File: src/rtl/serial_cmp_driver_if.sv
// serial_cmp_driver_if: control-side handshake plus bit-serial comparator link.
interface serial_cmp_driver_if #(parameter int WIDTH = 32);
  logic start;
  logic [WIDTH-1:0] A;
  logic [WIDTH-1:0] B;
  logic busy;
  logic done;
  logic L;
  logic E;
  logic G;
  logic cmp_clr;
  logic a_bit;
  logic b_bit;
  logic op;
  logic cmp_L;
  logic cmp_E;
  logic cmp_G;
  modport master (
    output start, A, B, cmp_L, cmp_E, cmp_G,
    input  busy, done, L, E, G, cmp_clr, a_bit, b_bit, op
  );
  modport slave (
    input  start, A, B, cmp_L, cmp_E, cmp_G,
    output busy, done, L, E, G, cmp_clr, a_bit, b_bit, op
  );
endinterface

File: src/rtl/serial_cmp_driver.sv
// serial_cmp_driver: runs a bit-serial comparator as a start/done transaction unit.
module serial_cmp_driver #(
  parameter int WIDTH = 32,
  parameter int CNT_W = 6
) (
  input logic clk,
  input logic reset,
  serial_cmp_driver_if.slave bus
);
  typedef enum logic [2:0] {IDLE, CLEAR, SHIFT, HOLD, DONE} state_t;
  state_t state;
  logic [WIDTH-1:0] sa;
  logic [WIDTH-1:0] sb;
  logic [CNT_W-1:0] cnt;
  always_ff @(posedge clk) begin
    if (!reset) begin
      state <= IDLE;
      sa <= '0;
      sb <= '0;
      cnt <= '0;
      bus.cmp_clr <= 1'b0;
      bus.a_bit <= 1'b0;
      bus.b_bit <= 1'b0;
      bus.op <= 1'b1;
      bus.busy <= 1'b0;
      bus.done <= 1'b0;
      bus.L <= 1'b0;
      bus.E <= 1'b0;
      bus.G <= 1'b0;
    end else begin
      bus.cmp_clr <= 1'b0;
      bus.done <= 1'b0;
      case (state)
        IDLE: if (bus.start) begin
          sa <= bus.A;
          sb <= bus.B;
          cnt <= '0;
          bus.cmp_clr <= 1'b1;
          bus.busy <= 1'b1;
          state <= CLEAR;
        end
        CLEAR: begin
          bus.op <= 1'b0;
          bus.a_bit <= sa[WIDTH-1];
          bus.b_bit <= sb[WIDTH-1];
          state <= SHIFT;
        end
        SHIFT: begin
          // bit outputs are registered, so preload the MSB that follows the shift
          sa <= sa << 1;
          sb <= sb << 1;
          cnt <= cnt + 1'b1;
          bus.a_bit <= sa[WIDTH-2];
          bus.b_bit <= sb[WIDTH-2];
          if (cnt == CNT_W'(WIDTH - 1)) begin
            cnt <= '0;
            bus.op <= 1'b1;
            bus.a_bit <= 1'b0;
            bus.b_bit <= 1'b0;
            state <= HOLD;
          end
        end
        HOLD: begin
          bus.L <= bus.cmp_L;
          bus.E <= bus.cmp_E;
          bus.G <= bus.cmp_G;
          bus.done <= 1'b1;
          state <= DONE;
        end
        DONE: begin
          bus.busy <= 1'b0;
          state <= IDLE;
        end
        default: state <= IDLE;
      endcase
    end
  end
endmodule
File: src/flat_wrapper.sv
// flat-port wrapper written by rule: the top's interface ports become plain ports
module serial_cmp_driver_flat 
#(
  parameter int WIDTH = 32,
  parameter int CNT_W = 6
)
  (clk, reset, bus_start, bus_A, bus_B, bus_cmp_L, bus_cmp_E, bus_cmp_G, bus_busy, bus_done, bus_L, bus_E, bus_G, bus_cmp_clr, bus_a_bit, bus_b_bit, bus_op);
  serial_cmp_driver_if #(.WIDTH(WIDTH)) bus_i ();
  input logic clk;
  input logic reset;
  input wire logic [$bits(bus_i.start)-1:0] bus_start;
  input wire logic [$bits(bus_i.A)-1:0] bus_A;
  input wire logic [$bits(bus_i.B)-1:0] bus_B;
  input wire logic [$bits(bus_i.cmp_L)-1:0] bus_cmp_L;
  input wire logic [$bits(bus_i.cmp_E)-1:0] bus_cmp_E;
  input wire logic [$bits(bus_i.cmp_G)-1:0] bus_cmp_G;
  output wire logic [$bits(bus_i.busy)-1:0] bus_busy;
  output wire logic [$bits(bus_i.done)-1:0] bus_done;
  output wire logic [$bits(bus_i.L)-1:0] bus_L;
  output wire logic [$bits(bus_i.E)-1:0] bus_E;
  output wire logic [$bits(bus_i.G)-1:0] bus_G;
  output wire logic [$bits(bus_i.cmp_clr)-1:0] bus_cmp_clr;
  output wire logic [$bits(bus_i.a_bit)-1:0] bus_a_bit;
  output wire logic [$bits(bus_i.b_bit)-1:0] bus_b_bit;
  output wire logic [$bits(bus_i.op)-1:0] bus_op;
  assign bus_i.start = bus_start;
  assign bus_i.A = bus_A;
  assign bus_i.B = bus_B;
  assign bus_i.cmp_L = bus_cmp_L;
  assign bus_i.cmp_E = bus_cmp_E;
  assign bus_i.cmp_G = bus_cmp_G;
  assign bus_busy = bus_i.busy;
  assign bus_done = bus_i.done;
  assign bus_L = bus_i.L;
  assign bus_E = bus_i.E;
  assign bus_G = bus_i.G;
  assign bus_cmp_clr = bus_i.cmp_clr;
  assign bus_a_bit = bus_i.a_bit;
  assign bus_b_bit = bus_i.b_bit;
  assign bus_op = bus_i.op;
  serial_cmp_driver #(.WIDTH(WIDTH), .CNT_W(CNT_W)) u_core (.clk(clk), .reset(reset), .bus(bus_i));
endmodule
File: config.mk
export PLATFORM = ihp-sg13g2
export DESIGN_NAME = serial_cmp_driver_flat
export DESIGN_NICKNAME = d
export VERILOG_FILES = /design/src/rtl/serial_cmp_driver_if.sv /design/src/rtl/serial_cmp_driver.sv /design/src/flat_wrapper.sv
export SDC_FILE = /design/constraint.sdc
export NUM_CORES = 1
export LEC_CHECK = 0
export ABC_AREA = 0
export BUFFER_PORTS_ARGS = -buffer_cell sg13g2_buf_2
export CAP_MARGIN = 20
export CELL_PAD_IN_SITES_DETAIL_PLACEMENT = 0
export CELL_PAD_IN_SITES_GLOBAL_PLACEMENT = 1
export CORE_MARGIN = 20
export CORE_UTILIZATION = 30
export CTS_CLUSTER_DIAMETER = 150
export DETAILED_ROUTE_END_ITERATION = 10
export GPL_TIMING_DRIVEN = 0
export PLACE_DENSITY = 0.58
export SLEW_MARGIN = 20
export SYNTH_ARGS = -nofsm -noshare
export SYNTH_HDL_FRONTEND = slang
export SYNTH_SLANG_ARGS = --single-unit
File: constraint.sdc
create_clock -name clk -period 1.2 [get_ports clk]
set_clock_uncertainty 0.05 [all_clocks]
set_input_delay 0.24 -clock clk [delete_from_list [all_inputs] [get_ports clk]]
set_output_delay 0.24 -clock clk [all_outputs]
set_load 0.01 [all_outputs]
==> flow_summary.toml, run 1 <==
[logic_synthesis]
synth_cell_type_count = 29
synth_cells = 512
ys.flop_type = "dfrbpq_1"
synth_most_common_cell = "o21ai_1"
netlist_top_cells_count = "o21ai_1, dfrbpq_1, a21oi_1, nand2b_1, or2_1"
yosysTopAreaCell = "dfrbpq_1"
synth_seq_cells = 82
synth_area_per_cell_um2 = 16.19
synth_top_area_frac = 0.4845
synth.area.top_cells = "dfrbpq_1, o21ai_1, a21oi_1"
netlist_area_um2 = 8292
ys_seq_area_frac = 0.4845
ys_warn_count = 1

[floorplanning]
ios = 79
nWellTaps = 0
dieWidth_um = 206.3
die_h_um = 206.3
rows = 43
design.die.area_um2 = 42540
coreArea_um2 = 26990
initial_core_util = 0.3072

[drt]
ant_nets = 0
wl_metal4_um = 61
wl_per_cell_um = 24.90
routed_via_density = 5.286
num_vias = 3949
detail_route.first_pass.iterations = 4
wirelength_um = 18600
dr_wl_metal3_um = 8426
detail_route.drc_violations = 0
drt-metal2-wl_um = 10110
drt-initial-drc-count = 154

[placement]
dpl_cell_area_um2 = 9874
place_ws_ps = -796.1
finalWeightedCongestion = 0.4987
port_buffers = 76
dp_hpwl_um = 14280

[clocking]
cts.sinks = 82
root_buffer = "buf_8"
tritoncts = "built"
clk_path_buf_depth = 2
cts-hold-fix-buffers = 0
htree_levels = 4
path_clk_slew_ps = 30
cts-buffers-inserted = 17
clk_latency_ps = 310

[global_route]
track_usage = 0.06023
grt_overflow = 0
grt_antenna_before_repair = 0
first_global_vias = 4298
grt_max_degree = 17
grt_pass1_wl_um = 28380

[sta]
drv_fanout = 1
hold_viol = 0
max_slew.worst_pin.slew_ps = 265.9
whs_ps = 90.66
setup_slack_ps = 89.86
timing.final.crit_share = 0.9251
rsz0062_at_grt = "true"
drv_slew = 0
layout_min_cycle_time_ps = 1110
relSlewSlack = 0.8940
max_freq_mhz = 900.8
setup_violations = 0

[final_layout]
drive_gt1_frac = 0.2115
n_fill_cell = 1734
nets = 805
postLayoutCellArea_um2 = 11050
n_antenna_cell = 0
syn_to_final_growth_pct = 33.28

[run_status]
violations = "fanout limit"
outcome = "finished, violations left"

[job]
cap_violations = 0

[min_path]
hold_class = "input pin to register"

[critical_path]
cp_data_arrival_time_ps = 1240
setup.worst_path.end_class = "register"
critPathLaunchType = "register"
crit_type = "register to register"
cp_data_required_time_ps = 1330
crit_path_max_fanout = 8

[power_and_ir_drop]
power_per_cell_area_nw_per_um2 = 828.0
power_mw = 9.150
ir_drop_mv = 10.71
leakagePower_nw = 1063
[state kept, by name, indices dropped and copies added (netlist names)]
signal,cells
u_core.bus.G,1
u_core.bus.E,1
u_core.bus.done,1
u_core.state,3
u_core.bus.busy,1
u_core.sa,32
u_core.bus.cmp_clr,1
u_core.bus.a_bit,1
u_core.bus.b_bit,1
u_core.bus.op,1
u_core.bus.L,1
u_core.cnt,6
u_core.sb,32
[power breakdown]
group	internal, mW	switching (mW)	total, mW
Clock	2.03	0.944	2.98
Combinational	0.977	0.828	1.81
Sequential	4.23	0.134	4.37
[final timing paths]
path / start / end / slack [ps] / depth (start not counted)
min reg2reg: u_core.cnt[5] / u_core.cnt[5] / 230 / 2
max reg2reg: u_core.state[1] / u_core.sa[20] / 90 / 8
min: bus_B[0] / u_core.sb[0] / 90 / 3
max: u_core.state[1] / u_core.sa[20] / 90 / 8
[cell usage in the layout (no fill, tap or decap), drive strengths merged]
| cell type | netlist | routed |
|---|---|---|
| a21oi | 64 | 64 |
| nor2 | 15 | 15 |
| inv | 6 | 20 |
| or3 | 1 | 1 |
| xnor2 | 5 | 5 |
| nand4 | 1 | 1 |
| and3 | 2 | 2 |
| dlygate4sd1 | 2 | 2 |
| nor3 | 10 | 10 |
| nor2b | 1 | 1 |
| buf | 46 | 186 |
| nand2b | 65 | 65 |
| tiehi | 1 | 82 |
| nand3 | 2 | 2 |
| nor4 | 1 | 1 |
| a22oi | 4 | 4 |
| nand2 | 4 | 4 |
| dfrbpq | 82 | 82 |
| or2 | 62 | 62 |
| o21ai | 129 | 129 |
| and2 | 5 | 5 |
| mux2 | 4 | 4 |
[per-stage QoR]
| stage | instances | setup TNS, ps | utilization |
|---|---|---|---|
| final | 747 | 0 | 0.4094 |
| after global routing | 747 | -3.933 | 0.4094 |
| after CTS | 749 | -4.619 | 0.4087 |
| after detailed placement | 711 | -44900 | 0.3658 |
| after global placement | 669 | 0 | 0.3545 |
| after floorplan | 593 | 0 | - |
[worst max-delay path, stage by stage, from the launching register on]
cell      delay, ps
dfrbpq_1        170
buf_4            90
buf_8            80
buf_8            90
buf_2            90
buf_2           110
or2_1           120
o21ai_1         100
a21oi_1          80
[cells by family (layout without fill, tap and decap cells)]
group	count (synthesis)	in the layout	synth area share
buffers and inverters	54	208	0.09628
AOI/OAI and AO/OA	197	197	0.2164
muxes	4	4	0.008753
other	1	82	0.0008753
DFF	82	82	0.4845
and+or+nand+nor	169	169	0.1845
xor gates and xnor gates	5	5	0.008753
[area by class of cell]
cell class	count	area [um2]	share of cell area
tie cells	82	595.1	0.05385
plain buffers	45	729.4	0.06600
inverters	6	34.47	0.003119
multi-input cells	375	3469	0.3139
clock inverters	14	76.20	0.006895
flip-flops and latches	82	4021	0.3638
repair buffers	126	1377	0.1246
clock buffers	17	749.3	0.06781
[metal layers]
layer | vias up | track usage | part of all wire
Metal4 | 0 | 0 | 0.0033
Metal3 | 21 | 0.09979 | 0.45
Metal5 | - | 0 | 0
Metal2 | 1743 | 0.1461 | 0.54
Metal1 | 2185 | - | -
[repair_timing]
action | in CTS | in global routing
setup buffers | 8 | 2
gates resized for setup | 53 | 18
pin swaps | 4 | 9
endpoints found under the setup margin | 67 | 65
Note: power is estimated with default switching activity, not from simulation.
==> run 2: changes to the inputs <==
--- a/config.mk
+++ b/config.mk
@@ -16,6 +16,7 @@
 export DETAILED_ROUTE_END_ITERATION = 10
 export GPL_TIMING_DRIVEN = 0
 export PLACE_DENSITY = 0.58
+export REMOVE_ABC_BUFFERS = 1
 export SLEW_MARGIN = 20
 export SYNTH_ARGS = -nofsm -noshare
 export SYNTH_HDL_FRONTEND = slang
==> run 2 against run 1 <==
Effect of this change:
- the flow still finishes with violations (fanout limit)
- sequential cell count is the same
- combinational power shrank 14%
- non-clock buffer count shrank 6
- critical path depth is the same
- worst hold slack gained 9.6 ps
- sequential power is essentially flat
- total power shrank 2.8%
- first-iteration DRC count grew 1.3%
- final cell count shrank 0.80%
- cell area shrank 4.1%
- register-to-register slack lost 40 ps
- critical path type unchanged
- critical endpoint is now u_core.sa[14]
==> flow_summary.toml, run 2 (synthesis gave the netlist of run 1 again) <==
[critical_path]
reg2reg_depth = 8
crit_type = "register to register"
endpoint = "u_core.sa[14]"
setup.worst_path.end_class = "register"
crit_path_max_fanout = 8
cp-startpoint = "u_core.state[2]"
cp_cell_sequence = "or2_1 > buf_8 > nor2_2 > buf_2 > buf_8 > buf_2 > o21ai_1 > a21oi_1"
slowest_stage = "dfrbpq_2"
cp_data_arrival_time_ps = 1270
timing.rr.end = "u_core.sa[14]"
cp_data_required_time_ps = 1320
max_stage_delay_ps = 190
rrSetupSlack_ps = 50
critPathLaunchType = "register"
reg2reg_from = "u_core.state[2]"

[placement]
finalWeightedCongestion = 0.4933
dp_hpwl_um = 13590
dpl_cell_area_um2 = 9331
place_ws_ps = -836.7
port_buffers = 78

[clocking]
htree_levels = 4
root_buffer = "buf_8"
cts-hold-fix-buffers = 0
tritoncts = "built"
cts-buffers-inserted = 17
clk_latency_ps = 300
cts.sinks = 82
path_clk_slew_ps = 30
clk_path_buf_depth = 2

[sta]
layout_min_cycle_time_ps = 1154
rsz0062_at_grt = "true"
tns_ps = 0
hold_viol = 0
drv_slew = 0
setup_violations = 0
timing.final.crit_share = 0.9615
max_freq_mhz = 866.7
drv_fanout = 1
setup_slack_ps = 46.26
relSlewSlack = 0.9002
max_slew.worst_pin.slew_ps = 250.2

[final_layout]
nets = 799
top_regs = "u_core.sa (32), u_core.sb (32), u_core.cnt (6)"
postLayoutCellArea_um2 = 10600
layout_common_cells = "o21ai_1, buf_2, tiehi"
syn_to_final_growth_pct = 27.83
n_fill_cell = 1767
final_common_cell = "o21ai_1"
n_antenna_cell = 0
finish.utilization = 0.3927
drive_gt1_frac = 0.1903

[min_path]
hold_class = "input pin to register"
worstHoldStart = "bus_B[0]"

[floorplanning]
die_h_um = 206.3
design.die.area_um2 = 42540
nWellTaps = 0
coreArea_um2 = 26990
dieWidth_um = 206.3
rows = 43
initial_core_util = 0.3072
ios = 79

[drt]
detail_route.first_pass.iterations = 4
wl_per_cell_um = 24.60
num_vias = 3915
routed_via_density = 5.283
drt-initial-drc-count = 156
ant_nets = 0
wirelength_um = 18230
detail_route.drc_violations = 0

[power_and_ir_drop]
leakagePower_nw = 1078
power_per_cell_area_nw_per_um2 = 838.9
ir_drop_mv = 7.981

[global_route]
grt_pass1_wl_um = 28170
grt_max_degree = 17
grt_overflow = 0
track_usage = 0.05931
first_global_vias = 4361
grt_antenna_before_repair = 0

[job]
cap_violations = 0

[run_status]
violations = "fanout limit"
outcome = "finished, violations left"
[run 2: cell types whose count changed in the layout (fill, tap and decap cells not counted), sizes merged]
cell         change
buf              -4
dlygate4sd1      -2
[run 2: repair_timing]
action	4_1_cts	5_1_grt
resized for setup	46	25
pin swaps	3	4
setup buffers	15	7
gates cloned	0	0
endpoints found under the setup margin	79	52
[run 2: through the flow]
stage	hold WS (ps)	total power, mW	std cells
after floorplan	203.7	5.258	545
after global placement	215.4	5.701	623
after detailed placement	223.5	5.719	693
after CTS	82.12	8.902	736
after global routing	93.66	9.298	741
final	100.3	8.893	741
[run 2: worst max-delay path: cells and delay by family, from the launching register on]
family | cells | cell delay [ps]
flops | 1 | 190
simple gates | 2 | 220
compound gates | 2 | 160
buf+inv | 4 | 390
[run 2: worst min-delay path by stage]
stage | cells past startpoint | to
detailed placement | 2 | u_core.cnt[5]
CTS | 3 | u_core.sb[0]
finish | 3 | u_core.sb[0]
global route | 3 | u_core.sb[0]
floorplan | 2 | u_core.cnt[5]
global placement | 2 | u_core.cnt[5]
[run 2: area by class of cell]
cell class / count / area [um2] / area share
clock buffers: 17 / 749.3 / 0.07070
clock inverters: 14 / 76.20 / 0.007189
inverters: 6 / 34.47 / 0.003252
multi-input cells: 375 / 3473 / 0.3276
tie cells: 82 / 595.1 / 0.05615
flip-flops and latches: 82 / 4023 / 0.3795
repair buffers: 165 / 1649 / 0.1556
[run 2: report_power, final]
part           internal [mW]  switching (mW)  total, mW
sequential              4.24           0.130       4.37
combinational          0.780           0.775       1.55
clock                   2.03           0.940       2.97
[run 2: routing by layer]
metal	track usage	wire length, um	vias up
Metal1	-	-	2168
Metal2	0.1522	10440	1718
Metal3	0.09180	7660	27
Metal4	0	91	2
Metal5	0	38	-
==> run 3: changes to the inputs <==
--- a/config.mk
+++ b/config.mk
@@ -15,7 +15,7 @@
 export CTS_CLUSTER_DIAMETER = 150
 export DETAILED_ROUTE_END_ITERATION = 10
 export GPL_TIMING_DRIVEN = 0
-export PLACE_DENSITY = 0.58
+export PLACE_DENSITY = 0.55
 export REMOVE_ABC_BUFFERS = 1
 export SLEW_MARGIN = 20
 export SYNTH_ARGS = -nofsm -noshare
==> run 3 against run 2 <==
Effect of this change:
- the run still ends with fanout limit unresolved
- sequential share of layout area shrank 1.0 points
- via count grew 1.9%
- final cell count grew 0.81%
- worst setup slack lost 31 ps
- count of clock-buffer cells in the layout is the same
- cell area grew 2.6%
- non-clock buffer count grew 6
- clock power is essentially flat
- maximum frequency shrank 2.6%
==> flow_summary.toml, run 3 (synthesis gave the netlist of run 1 again) <==
[run_status]
outcome = "finished, violations left"
violations = "fanout limit"

[sta]
drv_slew = 0
max_slew.worst_pin.slew_ps = 244.0
layout_min_cycle_time_ps = 1184
whs_ps = 98.58
relSlewSlack = 0.9027
hold_viol = 0
drv_fanout = 1
tns_ps = 0
timing.final.crit_share = 0.9870
setup_slack_ps = 15.62
max_freq_mhz = 844.3
rsz0062_at_grt = "true"
setup_violations = 0

[drt]
dr_wl_metal3_um = 8258
wl_per_cell_um = 25.33
detail_route.first_pass.iterations = 4
wl_metal4_um = 54
routed_via_density = 5.340
detail_route.drc_violations = 0
drt-initial-drc-count = 95
drt-metal2-wl_um = 10610
wirelength_um = 18920
num_vias = 3989
ant_nets = 0

[floorplanning]
initial_core_util = 0.3072
die_h_um = 206.3
design.die.area_um2 = 42540
rows = 43
ios = 79
coreArea_um2 = 26990
dieWidth_um = 206.3
nWellTaps = 0

[placement]
place_ws_ps = -1144
finalWeightedCongestion = 0.5008
dp_hpwl_um = 14130
port_buffers = 78

[clocking]
htree_levels = 4
root_buffer = "buf_8"
clk_path_buf_depth = 2
cts-buffers-inserted = 17
cts.sinks = 82
cts-hold-fix-buffers = 0
clk_latency_ps = 300
tritoncts = "built"
path_clk_slew_ps = 30

[global_route]
grt_max_degree = 17
first_global_vias = 4296
grt_antenna_before_repair = 0
grt_pass1_wl_um = 28970
track_usage = 0.06157
grt_overflow = 0

[final_layout]
final_common_cell = "o21ai_1"
finish.utilization = 0.4029
ff_latch_area_um2 = 4019
n_fill_cell = 1746
n_antenna_cell = 0
top_regs = "u_core.sa (32), u_core.sb (32), u_core.cnt (6)"
layout_common_cells = "o21ai_1, buf_2, tiehi"
nets = 805
syn_to_final_growth_pct = 31.18
multi_input_area_um2 = 3478
drive_gt1_frac = 0.2075

[power_and_ir_drop]
power_per_cell_area_nw_per_um2 = 834.0
power_mw = 9.071
leakagePower_nw = 1066
ir_drop_mv = 5.034

[critical_path]
cp_data_required_time_ps = 1330
crit_path_max_fanout = 6
crit_type = "register to register"
setup.worst_path.end_class = "register"
cp_data_arrival_time_ps = 1310
critPathLaunchType = "register"

[min_path]
hold_class = "input pin to register"

[job]
cap_violations = 0
run 3: cell types whose count changed in the layout (fill, tap and decap cells not counted):
cell / delta
dfrbpq_2: -2
buf_2: +12
buf_8: -3
nand2b_1: -1
buf_16: +7
buf_1: -9
nand2b_2: +1
dfrbpq_1: +2
buf_4: -1
run 3: path summary, 6_finish.rpt:
check,from,end,slack (ps),cells after the start
max,u_core.state[1],u_core.sb[31],20,11
min,bus_B[0],u_core.sb[0],100,3
max reg2reg,u_core.state[1],u_core.sb[31],20,11
min reg2reg,u_core.cnt[5],u_core.cnt[5],240,2
run 3: worst max-delay path: stages, from the launching register on:
cell	delay, ps
dfrbpq_2	190
buf_8	80
buf_16	70
buf_16	60
nor2_2	30
nor2_2	120
buf_1	120
buf_1	80
buf_1	60
buf_1	70
o21ai_1	70
a21oi_1	70
run 3: area by class of cell:
class | instances | area share
sequential | 82 | 0.3695
multi-input combinational | 375 | 0.3198
timing repair buffer | 171 | 0.1770
clock buffer | 17 | 0.06889
tie | 82 | 0.05471
clock inverter | 14 | 0.007006
inverter | 6 | 0.003169
run 3: repair_timing:
action                                  in CTS  in global routing
gates resized for setup                     66                 24
endpoints found under the setup margin      82                 62
setup buffers                               17                 16
pin swaps                                    4                  8
run 3: power by group:
| part | total (mW) | switching (mW) | internal [mW] |
|---|---|---|---|
| logic | 1.73 | 0.822 | 0.909 |
| registers | 4.37 | 0.132 | 4.23 |
| clock network | 2.97 | 0.943 | 2.03 |
run 3: layer usage:
layer	part of all wire	GRT usage	vias up
Metal5	0	0	-
Metal4	0.0029	0	0
Metal3	0.44	0.09734	22
Metal2	0.56	0.1554	1784
Metal1	-	-	2183
run 3: per-stage QoR:
stage | std cells | area, um2
5_1_grt | 747 | 10880
2_1_floorplan | 545 | 8116
3_3_place_gp | 623 | 8823
3_5_place_dp | 690 | 9310
6_report | 747 | 10880
4_1_cts | 733 | 10590
